[config.mk]
export PLATFORM = asap7
export DESIGN_NAME = buzzer_pwm
export DESIGN_NICKNAME = d
export VERILOG_FILES = /design/src/rtl/buzzer_pkg.sv /design/src/rtl/buzzer_pwm.sv
export SDC_FILE = /design/constraint.sdc
export NUM_CORES = 1
export LEC_CHECK = 0
export ABC_AREA = 1
export BUFFER_PORTS_ARGS = -buffer_cell BUFx2_ASAP7_75t_R
export CORE_MARGIN = 1
export CORE_UTILIZATION = 48
export CORNER = TC
export DETAILED_ROUTE_END_ITERATION = 16
export PLACE_DENSITY = 0.66
export SYNTH_ARGS = -nofsm -noshare
export SYNTH_HDL_FRONTEND = slang
export SYNTH_SLANG_ARGS = --single-unit
export TNS_END_PERCENT = 50
[constraint.sdc]
# times in ps, capacitances in fF
create_clock -name clk -period 1150 [get_ports clk]
set_input_delay 172.5 -clock clk [delete_from_list [all_inputs] [get_ports clk]]
set_output_delay 172.5 -clock clk [all_outputs]
set_load 2 [all_outputs]
[src/rtl/buzzer_pkg.sv]
// buzzer_pkg: shared widths, FSM states, volume codes, note periods and duty helper for the buzzer path
package buzzer_pkg;
  localparam int PERIOD_W = 20;
  localparam int VOL_W = 2;
  localparam logic [PERIOD_W-1:0] MIN_PERIOD = 20'd2;
  typedef enum logic {IDLE, PLAY} state_t;
  localparam logic [VOL_W-1:0] VOL_HALF = 2'd3;
  localparam logic [VOL_W-1:0] VOL_QUARTER = 2'd2;
  localparam logic [VOL_W-1:0] VOL_EIGHTH = 2'd1;
  localparam logic [VOL_W-1:0] VOL_SIXTEENTH = 2'd0;
  localparam logic [PERIOD_W-1:0] NOTE_REST = 20'd0;
  localparam logic [PERIOD_W-1:0] NOTE_C4 = 20'd191131;
  localparam logic [PERIOD_W-1:0] NOTE_D4 = 20'd170265;
  localparam logic [PERIOD_W-1:0] NOTE_E4 = 20'd151685;
  localparam logic [PERIOD_W-1:0] NOTE_F4 = 20'd143172;
  localparam logic [PERIOD_W-1:0] NOTE_G4 = 20'd127551;
  localparam logic [PERIOD_W-1:0] NOTE_A4 = 20'd113636;
  localparam logic [PERIOD_W-1:0] NOTE_B4 = 20'd101239;
  localparam logic [PERIOD_W-1:0] NOTE_C5 = 20'd95557;
  // high phase length: period scaled by 1/2..1/16, never shorter than one cycle
  function automatic logic [PERIOD_W-1:0] duty_high(input logic [PERIOD_W-1:0] p, input logic [VOL_W-1:0] v);
    logic [PERIOD_W-1:0] h;
    h = p >> (3'd4 - {1'b0, v});
    return (h == '0) ? {{(PERIOD_W-1){1'b0}}, 1'b1} : h;
  endfunction
endpackage

[src/rtl/buzzer_pwm.sv]
// buzzer_pwm: square-wave piezo drive from a tone period word, duty set by volume, updates only at period boundaries
// clk, rst: clock and synchronous active-high reset
// en, period, volume: play enable, tone period in cycles (below MIN_PERIOD = rest), duty code
// pwm_out: registered buzzer drive; period_done: pulse after each completed period; active: high in PLAY
module buzzer_pwm
  import buzzer_pkg::*;
(
  input  logic                clk,
  input  logic                rst,
  input  logic                en,
  input  logic [PERIOD_W-1:0] period,
  input  logic [VOL_W-1:0]    volume,
  output logic                pwm_out,
  output logic                period_done,
  output logic                active
);
  state_t state, state_n;
  logic [PERIOD_W-1:0] cnt, cnt_n, cur_period, cur_n, high_time, high_n;
  logic pwm_n, done_n, load, wrap;
  assign load = en && (period >= MIN_PERIOD);
  assign wrap = cnt == cur_period - PERIOD_W'(1);
  always_comb begin
    state_n = state;
    cnt_n = '0;
    cur_n = cur_period;
    high_n = high_time;
    pwm_n = 1'b0;
    done_n = 1'b0;
    if (state == IDLE) begin
      if (load) begin
        cur_n = period;
        high_n = duty_high(period, volume);
        state_n = PLAY;
      end
    end else begin
      pwm_n = cnt < high_time;
      cnt_n = wrap ? '0 : cnt + PERIOD_W'(1);
      done_n = wrap;
      // inputs are only honoured at the wrap edge so a tone change never splits a cycle
      if (wrap && load) begin
        cur_n = period;
        high_n = duty_high(period, volume);
      end
      if (wrap && !load) state_n = IDLE;
    end
  end
  always_ff @(posedge clk) begin
    if (rst) begin
      state <= IDLE;
      cnt <= '0;
      cur_period <= '0;
      high_time <= '0;
      pwm_out <= 1'b0;
      period_done <= 1'b0;
      active <= 1'b0;
    end else begin
      state <= state_n;
      cnt <= cnt_n;
      cur_period <= cur_n;
      high_time <= high_n;
      pwm_out <= pwm_n;
      period_done <= done_n;
      active <= state_n == PLAY;
    end
  end
endmodule

==> results.md, run 1 <==
- Wire length per cell: ~2 µm
- CTS root buffer: BUFx4
- Number of synthesized register bits: a little over 60
- Final setup fails: 0
- Lkg Pwr: between 60 and 70 nW
- Max-slew headroom: 15.2%
- R2r worst-path depth: 14
- Clock Latency Late Sink: around 63 ps
- Reg2reg start: cur_period[1]
- Routed via count: 5566
- Clock skew: ~4.8 ps
- # diodes: 0
- GP Congestion: approximately 0.57
- Reg clk slew, reported paths: between 20 and 25 ps
- Async S/R FF share, synth: 0%
- Final Max Tran Viols: 0
- Synth area leaders: DFFHQNx1 (22%), NAND3x1 (11%), OAI21x1 (9.3%)
- CTS H-tree depth: 3
- Worst hold slack: between 60 and 70 ps
- Synth Area per Inst: approximately 0.12 µm²
- Post-cts resize count: 0
- Die X: roughly 15 µm
- Critical path fanouts, max: 40
- Die area: about 230 µm²
- DP HPWL: roughly 1300 µm
- Worst reg2reg setup slack: ~550 ps
- Capture point of the worst path: state
- # Max-Cap Violations: 0
- Hold-fix buffers, CTS: 0
- Routed Antenna Nets: 0
- Drt initial violations: 94
- Worst-case clock buffer depth: 2
- Sequential fraction of the synthesis area: a little over a fifth
- Leading area contributor after synthesis: DFFHQNx1
- Ports: 28
- Crit. End Element: register
- Yosys warns: 1
- Hold Path Class: reg -> reg
- Netlist cell types: 32
- # rows: 48
- Largest net degree at the start of global routing: 42
- Most common cell after layout, fill and taps aside: INVx1
- Syn-to-layout area delta: 5.54%
- Critical setup path kind: reg -> reg
- Post-Syn Instances: between 700 and 800
- Setup TNS: 0 ps
- HP Start: high_time[1]
- CP startpoint: cur_period[1]
- All-Layer GR Usage: under 10%
- Final core utilization: 51.5%
- Reg-to-reg endpoint: state
- Pre-Repair DR Iteration Count: 2
- Synth Flop Type: DFFHQNx1
- Slew @ Worst Pin: 271 ps
- Number of global-route vias before repair: between 5k and 6k
- Die height: between 15 and 20 µm
- Wire length of the first global-routing pass: 2570 µm
- Num CTS Buffers: 9
- Setup bufs post-CTS: 0
- Crit start category: register
- Worst EP arrival: approximately 660 ps
- Yosys top cell area share: around 22%
- Vias per cell: between 6 and 7
- Fraction of layout cells with a size suffix above 1: between 10% and 20%
- Final Hold Fails: 0
- Status: finished, final reports clean
- Most frequent cells in the layout: INVx1 (122), NAND2x1 (74), OAI21x1 (66), NOR2x1 (65), DFFHQNx1 (62)
- Core Box Area: around 170 µm²
- RSZ-0062 raised after global routing: false
- Final period utilization: 51.8%
- Drc violations: 0
- Required @ worst endpoint: between 1000 and 1500 ps
- Pwr/cell area: roughly 2300 mW/mm²
- Synth Cell Area: approximately 83 µm²
- CTS tree: built
- Total Wirelength: roughly 1600 µm
- Clk sinks: just over 60
- Initial core utilization: about 50%
- Grt ovf: 0
- Min Clock Period, post-route: 596 ps
- Nets: approximately 740
- IO buf count: 27
- Mapped Nets: 730
- Fmax: ~1.7 GHz
- Worst VDD drop: 0.673 mV
power breakdown:
group          switching (W)  leakage (nW)  internal, W  total (W)
Sequential        0.00000283          13.8    0.0000673  0.0000702
Clock              0.0000238          2.98    0.0000368  0.0000605
Combinational      0.0000446          49.7    0.0000264  0.0000711
Total              0.0000712          66.4     0.000131   0.000202
synth_stat cells (2+ instances only):
master,number
INVx1,123
NAND2x1,74
OAI21x1,66
NOR2x1,65
DFFHQNx1,62
NAND3x1,59
AOI21x1,54
AO21x1,29
XOR2x2,29
BUFx2,28
NOR3x1,18
AND3x1,15
AO22x1,13
OA21x2,12
AND2x2,10
XNOR2x2,8
OR3x1,5
AND4x1,4
AOI22x1,4
OA211x2,4
OAI22x1,4
BUFx6f,3
NAND2x2,3
NOR2x2,3
AND5x1,2
MAJx2,2
worst min path at each step:
stage | to | slack [ps] | cells after the start
3_3_place_gp | high_time[1] | 66 | 3
6_report | high_time[1] | 67 | 3
4_1_cts | high_time[8] | 67 | 3
5_1_grt | high_time[1] | 71 | 3
3_5_place_dp | high_time[8] | 67 | 3
2_1_floorplan | high_time[0] | 61 | 3
flip-flops by register name (all words and copies together), names as in the netlist:
| register | count |
|---|---|
| period_done | 1 |
| pwm_out | 1 |
| cnt | 20 |
| cur_period | 20 |
| state | 1 |
| high_time | 19 |
final cells by class:
cell class,count,area [µm²]
clock buffer,16,2.23
fill,916,82.2
sequential,62,18.1
timing repair buffer,31,2.32
inverter,124,5.45
tap,96,2.80
multi-input combinational,485,56.3
per-layer routing:
layer  routed length (µm)  up-vias  track usage (%)
M2                    664     3022             20.4
M5                     26        0             1.97
M4                    104       22             2.43
M3                    791      217             18.0
M6                      0        0                0
M7                      0        -                0
M1                      -     2305                -
critical path: stages, from the launching register on:
cell and delay, ps:
DFFHQNx1 74, NAND2x2 37, NOR2x2 32, NAND2x2 51, NOR2x1 34, NAND2x1 24
NAND2x1 17, NAND2x1 21, NOR2x1 15, NOR2x1 16, NAND2x1 16, OAI21x1 16
BUFx3 68, NOR2x1 92, AO21x1 39
stage by stage:
stage,setup slack [ps],cells,total power (W),area [µm²]
after CTS,566,814,0.000203,87.2
after global placement,551,798,0.000143,85.0
after detailed placement,539,798,0.000144,85.0
after global routing,531,814,0.000208,87.2
final,554,814,0.000202,87.2
after floorplan,667,705,0.000137,82.6
logic make-up after synthesis:
group / Yosys count / synth area share [%]
and+or+nand+nor: 258 / 34.7
xor gates and xnor gates: 37 / 7.18
adders and majority gates: 2 / 0.318
AOI/OAI and AO/OA: 188 / 26.0
buffers and inverters: 158 / 9.95
DFF: 62 / 21.9
Power figures use the tool's default switching activity.
==> run 2: changes to the inputs <==
--- a/config.mk
+++ b/config.mk
@@ -11,7 +11,7 @@
 export CORE_UTILIZATION = 48
 export CORNER = TC
 export DETAILED_ROUTE_END_ITERATION = 16
-export PLACE_DENSITY = 0.66
+export PLACE_DENSITY = 0.68
 export SYNTH_ARGS = -nofsm -noshare
 export SYNTH_HDL_FRONTEND = slang
 export SYNTH_SLANG_ARGS = --single-unit
==> constraint.sdc (replaced) <==
# times in ps, capacitances in fF
create_clock -name clk -period 493 [get_ports clk]
set_input_delay 73.95 -clock clk [delete_from_list [all_inputs] [get_ports clk]]
set_output_delay 73.95 -clock clk [all_outputs]
set_load 2 [all_outputs]
==> run 2 against run 1 <==
- cell count up 0.86%
- die area did not move
- combinational power up 140%
- final area grew 0.77%
- clock power grew 120%
- power rose by 130%
- maximum frequency rose by 27%
- flip-flop and latch count unchanged
- register-to-register slack got worse by 530 ps
- critical path type unchanged
- highest routed layer unchanged
==> results.md, run 2 (same netlist as run 1, synthesis figures left out) <==
- Status: finished, final reports clean (unchanged)
- Lkg Pwr: 67.4 nW (was 66.4 nW)
- RSZ-0062 raised after global routing: false (unchanged)
- Worst VDD drop: 1.51 mV (was 0.673 mV)
- All-Layer GR Usage: 8.97% (was 8.86%)
- Num CTS Buffers: 9 (unchanged)
- Reg clk slew, reported paths: 21 ps (about the same)
- Required @ worst endpoint: 540 ps (was 1209 ps)
- Placed cell area: 85.8 µm² (was 85.0 µm²)
- Post-route cell area: 87.9 µm² (was 87.2 µm²)
- Post-cts resize count: 0 (unchanged)
- Nets: 746 (was 738)
- # Max-Cap Violations: 0 (unchanged)
- Setup TNS: 0 ps (unchanged)
- DP HPWL: 1350 µm (was 1300 µm)
- Routed Antenna Nets: 0 (unchanged)
- Vias per cell: 6.87 (was 6.84)
- Fmax: 2.13 GHz (was 1.68 GHz)
- Ports: 28 (unchanged)
- Final setup fails: 0 (unchanged)
- Worst hold slack: 39.1 ps (was 66.5 ps)
- Core Box Area: 169 µm² (unchanged)
- Initial core utilization: 48.8% (unchanged)
- Crit. End Element: register (unchanged)
- Setup bufs post-CTS: 0 (unchanged)
- Final setup margin: 23.6 ps (was 554 ps)
- Wire length per cell: 1.97 µm (was 1.95 µm)
- Cells along the critical path: NAND2x2 > NOR2x2 > NAND2x2 > BUFx3 > NOR2x1 > XOR2x2 > NAND3x1 > NOR2x1 > NAND3x1 > OAI21x1 > BUFx6f > NAND3x1 > AOI21x1 (was NAND2x2 > NOR2x2 > NAND2x2 > NOR2x1 > NAND2x1 > NAND2x1 > NAND2x1 > NOR2x1 > NOR2x1 > NAND2x1 > OAI21x1 > BUFx3 > NOR2x1 > AO21x1)
- Final core utilization: 51.9% (was 51.5%)
- CTS tree: built (unchanged)
- Slowest stage cell, crit path: DFFHQNx1 (was NOR2x1)
- Routed via count: 5644 (was 5566)
- Crit start category: register (unchanged)
- Min Clock Period, post-route: 469 ps (was 596 ps)
- Max-slew headroom: 44.6% (was 15.2%)
- Syn-to-layout area delta: 6.35% (was 5.54%)
- Die X: 15.1 µm (unchanged)
- Critical setup path kind: reg -> reg (unchanged)
- CP delay by family, top: simple AND/OR/NAND/NOR gates (unchanged)
- Top flop regs: cnt x20, cur_period x20, high_time x19 (unchanged)
- Clock skew: 4.18 ps (was 4.78 ps)
- # diodes: 0 (unchanged)
- Grt ovf: 0 (unchanged)
- Die area: 229 µm² (unchanged)
- Final period utilization: 95.2% (was 51.8%)
- Most common cell after layout, fill and taps aside: INVx1 (unchanged)
- Slew @ Worst Pin: 177 ps (was 271 ps)
- Critical path fanouts, max: 39 (was 40)
- CTS H-tree depth: 3 (unchanged)
- IO buf count: 27 (unchanged)
- Number of global-route vias before repair: 5353 (was 5165)
- Crit path top cell by count: NAND3x1
- Worst-case clock buffer depth: 2 (unchanged)
- CTS root buffer: BUFx4 (unchanged)
- Fill count: 884 (was 916)
- Fraction of layout cells with a size suffix above 1: 17.5% (was 16.7%)
- Placement Setup Slack: 40.8 ps (was 539 ps)
- Final Max Tran Viols: 0 (unchanged)
- Pwr/cell area: 5290 mW/mm² (was 2310 mW/mm²)
- Pre-Repair DR Iteration Count: 3 (was 2)
- # rows: 48 (unchanged)
- GP Congestion: 0.553 (was 0.574)
- Crit-path max cell delay: 75 ps (was 92 ps)
- Drt initial violations: 96 (was 94)
- Drc violations: 0 (unchanged)
- Wire length of the first global-routing pass: 2620 µm (was 2570 µm)
- Die height: 15.1 µm (unchanged)
- Clk sinks: 62 (unchanged)
- Worst EP arrival: 517 ps (was 655 ps)
- Total Wirelength: 1620 µm (was 1590 µm)
- Hold-fix buffers, CTS: 0 (unchanged)
- Most frequent cells in the layout: INVx1 (122), NAND2x1 (74), OAI21x1 (66), NOR2x1 (65), DFFHQNx1 (62) (unchanged)
- Hold Path Class: in -> reg (was reg -> reg)
- Worst path bufs/invs: 2 (was 1)
- Final Hold Fails: 0 (unchanged)
- Largest net degree at the start of global routing: 41 (was 42)
- Clock Latency Late Sink: 63 ps (about the same)
run 2: cell count changes in the layout (fill, tap and decap cells not counted):
cell    before  now
BUFx2       29   28
BUFx3        4    9
INVx3        0    1
BUFx6f       0    3
BUFx10       3    2
run 2: worst register-to-register path, stage delays in order (launching register included):
cell and delay [ps]:
DFFHQNx1 75, NAND2x2 38, NOR2x2 32, NAND2x2 33
BUFx3 37, NOR2x1 16, XOR2x2 40, NAND3x1 13
NOR2x1 18, NAND3x1 18, OAI21x1 25, BUFx6f 54
NAND3x1 38, AOI21x1 18
run 2: final timing paths:
check | start | to | slack [ps] | depth (start not counted)
min reg2reg | high_time[0] | high_time[0] | 64 | 3
max reg2reg | cur_period[1] | high_time[17] | 24 | 13
max | cur_period[1] | high_time[17] | 24 | 13
min | period[0] | cur_period[0] | 39 | 3
run 2: power by group:
part           internal, W  switching [W]  leakage [nW]
logic            0.0000635       0.000105          50.9
clock network    0.0000762      0.0000561          2.69
registers         0.000157     0.00000623          13.8
run 2: layout make-up:
class	instances	area [µm²]	area share (%)
clock inverter	1	0.0729	0.0830
tap	96	2.80	3.19
sequential	62	18.1	20.6
multi-input combinational	485	56.3	64.1
clock buffer	14	1.95	2.22
inverter	124	5.45	6.21
timing repair buffer	39	3.19	3.63
run 2: per-stage QoR:
step           total power, W  instances
6_report             0.000464        821
5_1_grt              0.000478        821
3_5_place_dp         0.000339        806
4_1_cts              0.000466        821
2_1_floorplan        0.000319        705
3_3_place_gp         0.000337        806
run 2: routing by layer:
layer | routed length [µm] | global-route usage (%) | part of all wire [%]
M2 | 649 | 20.7 | 40
M3 | 844 | 18.7 | 52
M4 | 96 | 1.75 | 5.9
M5 | 26 | 2.02 | 1.6
M6 | 0 | 0 | 0
M7 | 0 | 0 | 0
==> run 3: changes to the inputs <==
--- a/config.mk
+++ b/config.mk
@@ -8,10 +8,9 @@
 export ABC_AREA = 1
 export BUFFER_PORTS_ARGS = -buffer_cell BUFx2_ASAP7_75t_R
 export CORE_MARGIN = 1
-export CORE_UTILIZATION = 48
+export CORE_UTILIZATION = 35
 export CORNER = TC
 export DETAILED_ROUTE_END_ITERATION = 16
-export PLACE_DENSITY = 0.68
 export SYNTH_ARGS = -nofsm -noshare
 export SYNTH_HDL_FRONTEND = slang
 export SYNTH_SLANG_ARGS = --single-unit
==> run 3 against run 2 <==
- sequential share of layout area shrank 0.20 points
- hold slack lost 4.7 ps
- via count fell by 1.9%
- wire length decreased by 0.93%
- flip-flop and latch count did not move
- clock power rose by 14%
- utilization is 14 points lower
- final area up 0.98%
- register-to-register slack better by 22 ps
- critical endpoint is now cur_period[3]
- highest routed layer unchanged
==> results.md, run 3 (same netlist as run 1, synthesis figures left out) <==
- Crit. End Element: register (unchanged)
- CTS H-tree depth: 3 (unchanged)
- Sequential Area: 18.1 µm² (unchanged)
- # rows: 56 (was 48)
- Die area: 302 µm² (was 229 µm²)
- Hold Path Class: in -> reg (unchanged)
- Total Wirelength: 1600 µm (was 1620 µm)
- Pre-Repair DR Iteration Count: 4 (was 3)
- Fill count: 1173 (was 884)
- Worst EP arrival: 495 ps (was 517 ps)
- All-Layer GR Usage: 6.65% (was 8.97%)
- Fraction of layout cells with a size suffix above 1: 17.6% (was 17.5%)
- Worst VDD drop: 1.67 mV (was 1.51 mV)
- Drt initial violations: 86 (was 96)
- Wire length per cell: 1.91 µm (was 1.97 µm)
- Final Max Tran Viols: 0 (unchanged)
- Clock skew: 4.91 ps (was 4.18 ps)
- CP delay by family, top: simple AND/OR/NAND/NOR gates (unchanged)
- Hold Path Sink: cur_period[0] (unchanged)
- Core Box Area: 232 µm² (was 169 µm²)
- Largest net degree at the start of global routing: 41 (unchanged)
- CTS tree: built (unchanged)
- Initial core utilization: 35.6% (was 48.8%)
- Crit path top cell by count: NAND2x1 (was NAND3x1)
- Wire length of the first global-routing pass: 2580 µm (was 2620 µm)
- Crit start category: register (unchanged)
- Syn-to-layout area delta: 7.39% (was 6.35%)
- CTS root buffer: BUFx4 (unchanged)
- Status: finished, final reports clean (unchanged)
- Hold-fix buffers, CTS: 0 (unchanged)
- Worst-case clock buffer depth: 2 (unchanged)
- Placed cell area: 86.4 µm² (was 85.8 µm²)
- Critical setup path kind: reg -> reg (unchanged)
- R2r worst-path depth: 14 (was 13)
- HP Start: period[0] (unchanged)
- Setup TNS: 0 ps (unchanged)
- Reg2reg start: cur_period[8] (was cur_period[1])
- Number of global-route vias before repair: 5038 (was 5353)
- Routed Antenna Nets: 0 (unchanged)
- Num CTS Buffers: 9 (unchanged)
- Post-cts resize count: 0 (unchanged)
- Hold depth: 3 (unchanged)
- Cells along the critical path: NAND2x1 > NOR2x2 > NAND2x2 > NOR2x1 > NAND2x1 > NAND2x1 > NAND2x1 > NOR2x1 > NOR2x1 > NAND2x1 > OAI21x1 > BUFx6f > NAND3x1 > AOI21x1 (was NAND2x2 > NOR2x2 > NAND2x2 > BUFx3 > NOR2x1 > XOR2x2 > NAND3x1 > NOR2x1 > NAND3x1 > OAI21x1 > BUFx6f > NAND3x1 > AOI21x1)
- Top flop regs: cnt x20, cur_period x20, high_time x19 (unchanged)
- Min Clock Period, post-route: 447 ps (was 469 ps)
- # Max-Cap Violations: 0 (unchanged)
- Worst reg2reg setup slack: 46 ps (was 24 ps)
- Reg-to-reg endpoint: cur_period[3] (was high_time[17])
- IO buf count: 27 (unchanged)
- Die X: 17.4 µm (was 15.1 µm)
- Ports: 28 (unchanged)
- Pwr/cell area: 5420 mW/mm² (was 5290 mW/mm²)
- Crit-path max cell delay: 67 ps (was 75 ps)
- Slowest stage cell, crit path: DFFHQNx1 (unchanged)
- Final setup fails: 0 (unchanged)
- # diodes: 0 (unchanged)
- Most common cell after layout, fill and taps aside: INVx1 (unchanged)
- Most frequent cells in the layout: INVx1 (122), NAND2x1 (74), OAI21x1 (66), NOR2x1 (65), DFFHQNx1 (62) (unchanged)
- Clk sinks: 62 (unchanged)
- Critical path fanouts, max: 39 (unchanged)
- Required @ worst endpoint: 541 ps (was 540 ps)
- Clock Latency Late Sink: 64 ps (was 63 ps)
- Setup bufs post-CTS: 0 (unchanged)
- Fmax: 2.24 GHz (was 2.13 GHz)
- DP HPWL: 1300 µm (was 1350 µm)
- Area occupied by multi-input gates: 56.3 µm² (unchanged)
- Slew @ Worst Pin: 136 ps (was 177 ps)
- GP Congestion: 0.532 (was 0.553)
- Vias per cell: 6.61 (was 6.87)
- RSZ-0062 raised after global routing: false (unchanged)
- Lkg Pwr: 68.0 nW (was 67.4 nW)
- Routed via count: 5536 (was 5644)
- Grt ovf: 0 (unchanged)
- Die height: 17.4 µm (was 15.1 µm)
- Worst path bufs/invs: 1 (was 2)
- Final period utilization: 90.7% (was 95.2%)
- Reg clk slew, reported paths: 26 ps (was 21 ps)
- Drc violations: 0 (unchanged)
- Max-slew headroom: 57.6% (was 44.6%)
- Post-route cell area: 88.7 µm² (was 87.9 µm²)
- Nets: 746 (unchanged)
- Final Hold Fails: 0 (unchanged)
-- run 3: how the worst max path moves through the flow --
| stage | endpoint | start | cells after the start |
|---|---|---|---|
| floorplan | cnt[8] | cur_period[1] | 14 |
| global placement | high_time[18] | cur_period[8] | 14 |
| detailed placement | cur_period[3] | cur_period[3] | 13 |
| CTS | cur_period[3] | cur_period[8] | 14 |
| global route | high_time[18] | cur_period[8] | 14 |
| finish | cur_period[3] | cur_period[8] | 14 |
-- run 3: per-stage QoR --
stage               total power [W]  cells  util (%)  hold WS, ps  setup WS (ps)
finish                     0.000481    838      38.3         34.5           45.6
detailed placement         0.000338    822      37.2         64.7           58.4
CTS                        0.000484    838      38.3         33.0           50.1
floorplan                  0.000319    705         -         61.4           87.2
global route               0.000497    838      38.3         32.3           30.4
global placement           0.000338    822      37.2         64.2           55.4
-- run 3: final cells by class --
cell class,count,share of cell area [%]
Multi-Input combinational cell,485,63.5
Sequential cell,62,20.4
Inverter,124,6.15
Tap cell,112,3.68
Timing Repair Buffer,39,3.66
Clock buffer,12,2.25
Clock inverter,4,0.411
-- run 3: worst reg2reg max path: stages (launching register included) --
cell      delay (ps)
DFFHQNx1          67
NAND2x1           39
NOR2x2            33
NAND2x2           33
NOR2x1            23
NAND2x1           23
NAND2x1           18
NAND2x1           21
NOR2x1            15
NOR2x1            16
NAND2x1           16
OAI21x1           23
BUFx6f            45
NAND3x1           43
AOI21x1           17
-- run 3: power by group --
| part | internal, W | switching (W) |
|---|---|---|
| sequential | 0.000157 | 0.00000610 |
| clock | 0.0000858 | 0.0000643 |
| combinational | 0.0000637 | 0.000104 |
-- run 3: routing by layer --
metal,track usage (%),vias to the layer above,wire length (µm)
M1,-,2321,-
M2,16.9,3036,738
M3,12.7,166,761
M4,1.56,13,82
M5,1.18,0,19
M6,0,0,0
M7,0,-,0
